### src/rtl/buffer_loader_4_16.sv
// Fills the 4x16-byte window buffer from word-addressed memory, one 32-bit word per ld.
// Latency: 3 cycles per word with 1-cycle memory response, plus 1 DONE cycle; each extra wait cycle adds 1 per word.
// Backpressure: one outstanding read; stalls in WAIT until mem_valid, start ignored while busy.
// Ports: start/mode/col_sel/base_addr from the convolution controller; mem_rd/mem_addr/mem_rdata/mem_valid
//   to the memory read port; ld/row/col/data to the window buffer load interface; busy/done status.
module buffer_loader_4_16 #(
  parameter int ADDR_W     = 16,
  parameter int ROW_STRIDE = 4
) (
  input  logic              clk,
  input  logic              rst,
  input  logic              start,
  input  logic              mode,
  input  logic [1:0]        col_sel,
  input  logic [ADDR_W-1:0] base_addr,
  output logic              mem_rd,
  output logic [ADDR_W-1:0] mem_addr,
  input  logic [31:0]       mem_rdata,
  input  logic              mem_valid,
  output logic              ld,
  output logic [1:0]        row,
  output logic [1:0]        col,
  output logic [31:0]       data,
  output logic              busy,
  output logic              done
);

  typedef enum logic [2:0] {
    IDLE  = 3'd0,
    REQ   = 3'd1,
    WAIT  = 3'd2,
    WRITE = 3'd3,
    DONE  = 3'd4
  } state_t;

  state_t            state_q, state_d;
  logic [ADDR_W-1:0] base_q;
  logic              mode_q;
  logic              last_word;
  logic [ADDR_W-1:0] word_addr;

  // Column refill walks down the rows of one column group; full load walks
  // column groups first, then rows.
  assign last_word = mode_q ? (row == 2'd3) : ((row == 2'd3) && (col == 2'd3));

  // Address arithmetic is intentionally modulo 2^ADDR_W so a window near the
  // top of memory wraps to the bottom.
  assign word_addr = base_q + ADDR_W'(ROW_STRIDE) * ADDR_W'(row) + ADDR_W'(col);

  always_ff @(posedge clk or negedge rst) begin
    if (!rst) begin
      state_q <= IDLE;
    end else begin
      state_q <= state_d;
    end
  end

  always_ff @(posedge clk or negedge rst) begin
    if (!rst) begin
      base_q <= '0;
      mode_q <= 1'b0;
      row    <= 2'd0;
      col    <= 2'd0;
      data   <= 32'd0;
    end else begin
      case (state_q)
        IDLE: begin
          if (start) begin
            base_q <= base_addr;
            mode_q <= mode;
            row    <= 2'd0;
            col    <= mode ? col_sel : 2'd0;
          end
        end
        WAIT: begin
          if (mem_valid) begin
            data <= mem_rdata;
          end
        end
        WRITE: begin
          // Indices stay on the last word so row/col keep showing it after ld.
          if (!last_word) begin
            if (mode_q) begin
              row <= row + 2'd1;
            end else begin
              col <= col + 2'd1;
              if (col == 2'd3) begin
                row <= row + 2'd1;
              end
            end
          end
        end
        default: ;
      endcase
    end
  end

  always_comb begin
    state_d  = state_q;
    mem_rd   = 1'b0;
    mem_addr = '0;
    ld       = 1'b0;
    busy     = 1'b1;
    done     = 1'b0;
    case (state_q)
      IDLE: begin
        busy = 1'b0;
        if (start) begin
          state_d = REQ;
        end
      end
      REQ: begin
        mem_rd   = 1'b1;
        mem_addr = word_addr;
        state_d  = WAIT;
      end
      WAIT: begin
        if (mem_valid) begin
          state_d = WRITE;
        end
      end
      WRITE: begin
        ld      = 1'b1;
        state_d = last_word ? DONE : REQ;
      end
      DONE: begin
        done    = 1'b1;
        state_d = IDLE;
      end
      default: begin
        busy    = 1'b0;
        state_d = IDLE;
      end
    endcase
  end

endmodule

### config.mk
export PLATFORM = asap7
export DESIGN_NAME = buffer_loader_4_16
export DESIGN_NICKNAME = d
export VERILOG_FILES = /design/src/rtl/buffer_loader_4_16.sv
export SDC_FILE = /design/constraint.sdc
export NUM_CORES = 1
export LEC_CHECK = 0
export BUFFER_PORTS_ARGS = -buffer_cell BUFx2_ASAP7_75t_R
export CAP_MARGIN = 15
export CELL_PAD_IN_SITES_DETAIL_PLACEMENT = 1
export CELL_PAD_IN_SITES_GLOBAL_PLACEMENT = 1
export CORE_MARGIN = 0.5
export CORE_UTILIZATION = 44
export CORNER = BC
export CTS_CLUSTER_SIZE = 10
export DETAILED_ROUTE_END_ITERATION = 8
export GPL_ROUTABILITY_DRIVEN = 0
export PLACE_DENSITY = 0.94
export SYNTH_ARGS = -nofsm -noshare
export SYNTH_HDL_FRONTEND = slang
export SYNTH_SLANG_ARGS = --single-unit
### constraint.sdc
# times in ps, capacitances in fF
create_clock -name clk -period 426 [get_ports clk]
set_input_delay 42.6 -clock clk [delete_from_list [all_inputs] [get_ports clk]]
set_output_delay 42.6 -clock clk [all_outputs]
set_load 2 [all_outputs]
==> results.toml, run 1 <==
[clock_tree]
cts_resized = 0
numCtsBuffers = 5
clock_sinks = 56
cts.hold.buffers_added = 0
htree_levels = 2
cts_setup_buffers = 0
insertion_delay_ps = 43
cts_root_buf = "BUFx2"
clkTransAtPathRegs_ps = 39
clockBufferDepth = 2
tritoncts = "done"

[worst_setup_path]
crit_slowest_cell = "DFFASRHQNx1"
critPathCaptureType = "output pin"
cpMostUsedCell = "MAJx2"
cp.required_ps = 383
crit_path_start_kind = "register"
cp_max_fo = 20
crit_family = "adder cells"
critPathBufInv = 1
crit_chain = "NOR2x1, FAx1, MAJx2, MAJx2, XOR2x2, AND2x2, BUFx2"
path_class = "register to output pin"
arrival_ps = 289
slowest_delay_ps = 66

[layout]
drive_gt1_frac = 0.353
n_antenna_cell = 0
final_util = 0.576
fill_cells = 742
areaGrowthSynthToFinish_pct = 26.3
fin_nets = 520

[floorplanning]
die_y_um = 11.0
dieArea_um2 = 121
core_um2 = 96.6
pin_count = 111
start_util = 0.456
rows = 36
chipWidth_um = 11.0

[pwr]
irDropWorstVdd_v = 0.00506
p_per_area_nw_per_um2 = 20700
power.leakage_nw = 25.1

[sta]
fin_worst_skew_ps = 4.13
rsz0062_at_grt = "no"
period_needed_ps = 332
relSlewSlack = 0.358
hold_ws_ps = 5.24
max_freq_mhz = 3020
drv_slew = 0
period_share = 0.778
worst_slew_pin_slew_ps = 205
final-hold-violation-count = 0
setup_viol = 0
tns_ps = 0

[global_route]
grt-ovfl-total = 0
grt_pass1_wl_um = 1500
grt_util_all_layers = 0.0932
grt_pass1_vias = 3366
grt_max_degree = 65

[worst_hold_path]
hold_class = "input port to register"

[placement]
io_buffer_count = 110
place_hpwl_um = 722

[run]
cap_violations = 0

[drt]
top_layer_used = "M5"
wl_per_cell_um = 1.69
drt_first_pass_iters = 3
routed-via-count = 3295
drt_iter0_markers = 88
ant_nets = 0
via_per_inst = 6.14
wl_m2_um = 321
finalWirelength_um = 905
drc = 0
wl_m4_um = 91
dr_wl_m3_um = 449

[yosys]
ys_seq_area_frac = 0.482
yosysWarningCount = 1
ys_seq_elements = 56
synth_cell_type_count = 33
syn_area_per_cell_um2 = 0.141
syn-cell-area_um2 = 44.1
synthCells = 312

[status]
status = "complete, no violations"
[synthesized netlist by cell type]
master       number  area, um^2
DFFASRHQNx1      56        21.2
AO21x1           50        4.37
NOR2x1           48        4.20
INVx1            43        1.88
OAI21x1          13        1.52
AND2x2           12        1.05
BUFx3            11       0.962
OR3x1            10       0.875
BUFx2             9       0.656
OA211x2           8       0.933
AND3x1            6       0.525
AND4x1            4       0.408
OR5x1             4       0.467
XNOR2x2           4       0.642
XOR2x2            4       0.642
AOI21x1           3       0.350
OR2x2             3       0.262
OR4x1             3       0.306
AO211x2           2       0.467
AO22x1            2       0.262
INVx2             2       0.117
MAJx2             2       0.262
OA21x2            2       0.204
OA22x2            2       0.292
AO32x1            1       0.117
AOI211x1          1       0.175
BUFx4f            1       0.117
BUFx6f            1       0.146
FAx1              1       0.204
NOR3x1            1       0.160
OR2x4             1       0.117
OR3x2             1       0.102
TIEHIx1           1      0.0437
[logic make-up after synthesis]
| family | share of synthesized area |
|---|---|
| AO/OA/AOI/OAI | 0.197 |
| XOR/XNOR | 0.0291 |
| adder cells (fa/ha/maj) | 0.0106 |
| buffers and inverters | 0.0880 |
| flip-flops | 0.482 |
| other | 0.000993 |
| AND/OR/NAND/NOR | 0.192 |
[report_power, final]
part	switching [mW]	total, mW	internal [mW]
Sequential	0.117	0.450	0.333
Combinational	0.282	0.599	0.317
Clock	0.0644	0.0999	0.0355
Total	0.463	1.15	0.686
[metal layers]
layer | vias up | GRT usage
M1 | 1260 | -
M2 | 1762 | 0.196
M3 | 216 | 0.192
M4 | 57 | 0.0371
M5 | 0 | 0.0315
M6 | 0 | 0
M7 | - | 0
[path summary, 6_finish.rpt]
kind	from	endpoint	slack, ps	depth (start not counted)
hold / removal	mem_rdata[20]	data[20]	5	2
max in group asynchronous	rst	data[3]	352	1
hold reg to reg	data[5]	data[5]	54	2
setup reg to reg	state_q[1]	data[10]	194	4
min in group asynchronous	rst	data[29]	20	1
setup / recovery	col[0]	mem_addr[4]	94	7
[worst reg2reg max path, stage by stage (launching register included)]
cell and delay [ps]:
DFFASRHQNx1 68, INVx2 18, AND4x2 27, BUFx3 57, AO21x1 49
[state kept, by name (all words and copies together) (netlist names)]
name     cells
row          2
state_q      3
base_q      16
data        32
mode_q       1
col          2
[metrics by stage]
stage / total power [mW] / instances / area (um^2) / worst slack, ps
after global routing: 1.19 / 537 / 55.7 / 83.0
after detailed placement: 1.06 / 529 / 54.9 / 148
final: 1.15 / 537 / 55.7 / 94.4
after floorplan: 0.929 / 367 / 46.5 / 182
after CTS: 1.15 / 537 / 55.7 / 94.8
after global placement: 1.04 / 529 / 54.9 / 151
[cells in the final DEF (no fill, tap or decap), types with 2 or more instances in the layout]
master	instances
INVx1	43
OR5x1	4
XNOR2x2	4
OAI21x1	13
NOR2x1	48
BUFx2	115
AOI21x1	3
BUFx3	2
OA21x2	2
MAJx2	2
OR3x1	10
AO21x1	50
AND2x2	12
OA22x2	2
TIEHIx1	56
OA211x2	8
OR2x2	3
XOR2x2	4
AO22x1	2
INVx2	2
AND3x1	6
DFFASRHQNx1	56
AND4x1	3
OR4x1	3
AO211x2	2
[cell type report]
| class | count | area [um^2] | share of cell area |
|---|---|---|---|
| inverters | 45 | 2.00 | 0.0359 |
| clock inverters | 2 | 0.160 | 0.00288 |
| multi-input cells | 188 | 18.9 | 0.340 |
| well taps | 72 | 2.10 | 0.0377 |
| repair buffers | 112 | 8.19 | 0.147 |
| clock buffers | 6 | 0.598 | 0.0107 |
| flip-flops and latches | 56 | 21.2 | 0.381 |
| tie cells | 56 | 2.45 | 0.0440 |
Note: power is estimated with default switching activity, not from simulation.
==> run 2, diff against run 1 <==
--- a/config.mk
+++ b/config.mk
@@ -10,12 +10,12 @@
 export CELL_PAD_IN_SITES_DETAIL_PLACEMENT = 1
 export CELL_PAD_IN_SITES_GLOBAL_PLACEMENT = 1
 export CORE_MARGIN = 0.5
-export CORE_UTILIZATION = 44
+export CORE_UTILIZATION = 37
 export CORNER = BC
 export CTS_CLUSTER_SIZE = 10
 export DETAILED_ROUTE_END_ITERATION = 8
 export GPL_ROUTABILITY_DRIVEN = 0
-export PLACE_DENSITY = 0.94
+export PLACE_DENSITY = 0.85
 export SYNTH_ARGS = -nofsm -noshare
 export SYNTH_HDL_FRONTEND = slang
 export SYNTH_SLANG_ARGS = --single-unit
==> constraint.sdc (replaced) <==
# times in ps, capacitances in fF
create_clock -name clk -period 300 [get_ports clk]
set_input_delay 30 -clock clk [delete_from_list [all_inputs] [get_ports clk]]
set_output_delay 30 -clock clk [all_outputs]
set_load 2 [all_outputs]
==> results.toml, run 2 (synthesis gave the netlist of run 1 again) <==
[layout]
layout_common_cells = "158 x BUFx2, 56 x DFFASRHQNx1, 56 x TIEHIx1"
regMostFlops = "data"
final_util = 0.513
largest_reg_flops = 32
areaGrowthSynthToFinish_pct = 36.4
layout_commonest_cell = "BUFx2"
drive_gt1_frac = 0.419
reg_top3 = "data x32, base_q x16, state_q x3"
n_antenna_cell = 0
final_cell_area_um2 = 60.1
fin_nets = 573
fill_cells = 876

[drt]
wl_m4_um = 91
top_layer_used = "M5"
wl_m2_um = 373
wl_per_cell_um = 1.71
dr_wl_m3_um = 529
routed-via-count = 3538
drc = 0
ant_nets = 0
drt_first_pass_iters = 4
via_per_inst = 5.92
finalWirelength_um = 1020
drt_iter0_markers = 61

[worst_setup_path]
critPathCaptureType = "output pin"
cp.required_ps = 270
crit_path_start_kind = "register"
arrival_ps = 259
path_class = "register to output pin"
cp_max_fo = 10

[run]
cap_violations = 0

[sta]
max_freq_mhz = 3460
tns_ps = 0
setup_viol = 0
fin_worst_skew_ps = 2.57
worst_slew_pin_slew_ps = 190
rsz0062_at_grt = "no"
final-hold-violation-count = 0
relSlewSlack = 0.407
period_needed_ps = 289
period_share = 0.964
drv_slew = 0

[floorplanning]
rows = 40
dieArea_um2 = 142
pin_count = 111
chipWidth_um = 11.9
start_util = 0.376
die_y_um = 11.9
core_um2 = 117

[clock_tree]
clockBufferDepth = 2
tritoncts = "done"
clock_sinks = 56
clkTransAtPathRegs_ps = 22
numCtsBuffers = 5
cts_root_buf = "BUFx4"
insertion_delay_ps = 44
htree_levels = 2

[worst_hold_path]
hold_class = "input port to register"

[placement]
postPlaceCellArea_um2 = 55.3
place_hpwl_um = 690
io_buffer_count = 110

[global_route]
grt_pass1_wl_um = 1620
grt-ovfl-total = 0
grt_util_all_layers = 0.0894
grt_max_degree = 65
grt_pass1_vias = 3530

[status]
status = "complete, no violations"

[pwr]
power.leakage_nw = 28.0
irDropWorstVdd_v = 0.00900
p_per_area_nw_per_um2 = 28200
==> run 2: critical path: stages (launching register included) <==
cell and delay, ps:
DFFASRHQNx1 51, INVx1 18, FAx1 24, MAJx2 28
MAJx3 33, XOR2x2 29, AND2x2 14, BUFx2 15
==> run 2: stage by stage <==
stage | total power [mW] | std cells | hold slack (ps) | setup slack (ps)
global route | 1.76 | 598 | 2.96 | 1.96
floorplan | 1.32 | 367 | 13.1 | 68.9
CTS | 1.67 | 594 | 3.98 | 0.422
global placement | 1.48 | 538 | 44.7 | 43.5
detailed placement | 1.50 | 538 | 44.9 | 37.4
finish | 1.69 | 598 | 5.05 | 10.7
==> run 2: worst paths after layout <==
kind                                 start     endpoint  slack [ps]  cells after the start
worst max-delay path             base_q[1]  mem_addr[4]          11                      7
worst min-delay path            col_sel[0]       col[0]           5                      3
worst max register to register  state_q[1]   base_q[14]          67                      5
worst min register to register    data[10]     data[10]          54                      2
max in group asynchronous              rst       row[1]         245                      1
min in group asynchronous              rst     data[19]          15                      1
==> run 2: metal layers <==
layer  vias to the layer above  global-route usage
M5                           0              0.0197
M4                          55              0.0336
M1                        1368                   -
M3                         208               0.193
M2                        1907               0.189
M7                           -                   0
M6                           0                   0
==> run 2: what timing repair did <==
action	4_1_cts	5_1_grt
gates cloned	0	1
setup buffers	1	3
pin swaps	0	0
setup endpoints to repair	11	11
hold buffers	47	0
hold endpoints to repair	47	0
resized for setup	1	0
==> run 2: report_power, final <==
group          switching, mW  internal (mW)  leakage, nW
combinational          0.421          0.479         20.9
clock                 0.0890         0.0689        0.701
sequential             0.162          0.473         6.41
total                  0.672           1.02         28.0
==> run 2: area by class of cell <==
cell class,instances,area (um^2),share of cell area
inverters,45,2.00,0.0332
flip-flops and latches,56,21.2,0.353
clock buffers,7,0.816,0.0136
multi-input cells,189,19.1,0.317
clock inverters,1,0.0729,0.00121
tie cells,56,2.45,0.0408
repair buffers,164,12.1,0.202
well taps,80,2.33,0.0388
==> run 3, diff against run 2 <==
==> constraint.sdc (replaced) <==
# times in ps, capacitances in fF
create_clock -name clk -period 300 [get_ports clk]
set_input_delay 60 -clock clk [delete_from_list [all_inputs] [get_ports clk]]
set_output_delay 60 -clock clk [all_outputs]
set_load 2 [all_outputs]
==> results.toml, run 3 (synthesis gave the netlist of run 1 again) <==
[run]
cap_violations = 0

[layout]
fin_nets = 532
multi_input_area_um2 = 19.3
regArea_um2 = 21.2
layout_commonest_cell = "BUFx2"
largest_reg_flops = 32
drive_gt1_frac = 0.368
layout_common_cells = "98 x BUFx2, 56 x DFFASRHQNx1, 56 x TIEHIx1"
fill_cells = 838
reg_top3 = "data x32, base_q x16, state_q x3"
areaGrowthSynthToFinish_pct = 29.8
regMostFlops = "data"
n_antenna_cell = 0

[pwr]
power.leakage_nw = 26.7
p_comb_frac = 0.550
power.switching_mw = 0.668
p_per_area_nw_per_um2 = 29300
internal_power_mw = 1.01
switching_share = 0.398
pwr-share-clk = 0.079
p_seq_frac = 0.372
irDropWorstVdd_v = 0.0115

[global_route]
grt_pass1_vias = 3321
grt_util_all_layers = 0.0810
grt_max_degree = 57
grt_pass1_wl_um = 1480
grt-ovfl-total = 0

[drt]
drc = 0
drt_first_pass_iters = 3
ant_nets = 0
finalWirelength_um = 914
routed-via-count = 3327
wl_per_cell_um = 1.64
drt_iter0_markers = 59
via_per_inst = 5.98

[worst_hold_path]
holdCritStartpoint = "mem_rdata[11]"
hold_class = "input port to register"

[sta]
rsz0062_at_grt = "yes"
period_share = 1.01
fin_worst_skew_ps = 3.09
worst_slew_pin_slew_ps = 187
period_needed_ps = 304
relSlewSlack = 0.415
max_freq_mhz = 3290
final-hold-violation-count = 0
setup_viol = 7
drv_slew = 0
hold_ws_ps = 24.7
worst_slack_ps = -3.89

[floorplanning]
core_um2 = 117
rows = 40
pin_count = 111
die_y_um = 11.9
chipWidth_um = 11.9
dieArea_um2 = 142
start_util = 0.376

[clock_tree]
htree_levels = 2
tritoncts = "done"
numCtsBuffers = 5
clockBufferDepth = 2
clkTransAtPathRegs_ps = 23
cts.hold.buffers_added = 0
clock_sinks = 56
cts_root_buf = "BUFx4"
insertion_delay_ps = 44

[placement]
io_buffer_count = 110
pre_cts_slack_ps = 17.0
place_hpwl_um = 688

[worst_setup_path]
path_class = "register to output pin"
cpMostUsedCell = "MAJx2"
crit_chain = "NOR2x1, FAx1, MAJx2, MAJx2, OAI21x1, OA211x2, BUFx3"
reg2reg_depth = 5
critPathCaptureType = "output pin"
startpoint = "col[0]"
endpoint = "mem_addr[7]"
slowest_delay_ps = 47
r2r_end = "base_q[14]"
crit_slowest_cell = "DFFASRHQNx1"
cp.required_ps = 240
cp_max_fo = 5
crit_path_start_kind = "register"
reg2reg_from = "state_q[1]"
ff2ff_setup_slack_ps = 73
arrival_ps = 244

[status]
status = "complete, but fails checks"
violations = "setup timing"
[run 3: cell types whose count changed in the layout (fill, tap and decap cells not counted), sizes merged]
cell,delta
BUF,-45
MAJ,+2
INV,+1
[run 3: worst min-delay path by stage]
stage                            to  slack [ps]  cells past startpoint
after CTS                  data[29]          24                      2
after detailed placement   data[11]          53                      2
after global routing       data[14]          23                      2
final                      data[11]          25                      2
after floorplan           base_q[0]          43                      0
after global placement     data[28]          53                      2
[run 3: what timing repair did]
item                       in CTS  in global routing
cloned                          3                  0
resized for setup               9                  4
pin swaps                       4                  3
setup endpoints to repair      11                 11
setup buffers                   3                  1
[run 3: layer usage]
layer  up-vias  GRT usage  wire length, um
M3         199      0.166              448
M2        1787      0.176              341
M6           0          0                0
M7           -          0                0
M5           0     0.0209               27
M1        1289          -                -
M4          52     0.0339               97
[run 3: through the flow]
stage	TNS [ps]	area, um^2	utilization	total power [mW]	instances
3_3_place_gp	0	55.6	0.475	1.50	542
3_5_place_dp	0	55.6	0.475	1.51	542
6_report	-16.6	57.2	0.488	1.68	556
4_1_cts	-18.2	57.1	0.487	1.68	555
5_1_grt	-99.4	57.2	0.488	1.74	556
2_1_floorplan	0	46.5	-	1.32	367
[run 3: critical path: cells and delay by family, from the launching register on]
kind                       cells  cell delay, ps
AOI/OAI and AO/OA              2              37
adders and majority gates      3              83
buffers and inverters          1              15
DFF                            1              47
and+or+nand+nor                1              16
[run 3: final cells by class]
| cell class | count | share of cell area |
|---|---|---|
| sequential | 56 | 0.371 |
| multi-input combinational | 191 | 0.338 |
| tie | 56 | 0.0428 |
| timing repair buffer | 121 | 0.161 |
| clock buffer | 5 | 0.00892 |
| tap | 80 | 0.0408 |
| clock inverter | 2 | 0.00255 |
| inverter | 45 | 0.0349 |
[run 3: power groups by stage]
stage,Combinational [mW],Sequential (mW),Clock (mW)
finish,0.921,0.623,0.132
global route,0.966,0.635,0.143
CTS,0.920,0.624,0.135
detailed placement,0.881,0.630,0
global placement,0.867,0.630,0
floorplan,0.726,0.593,0
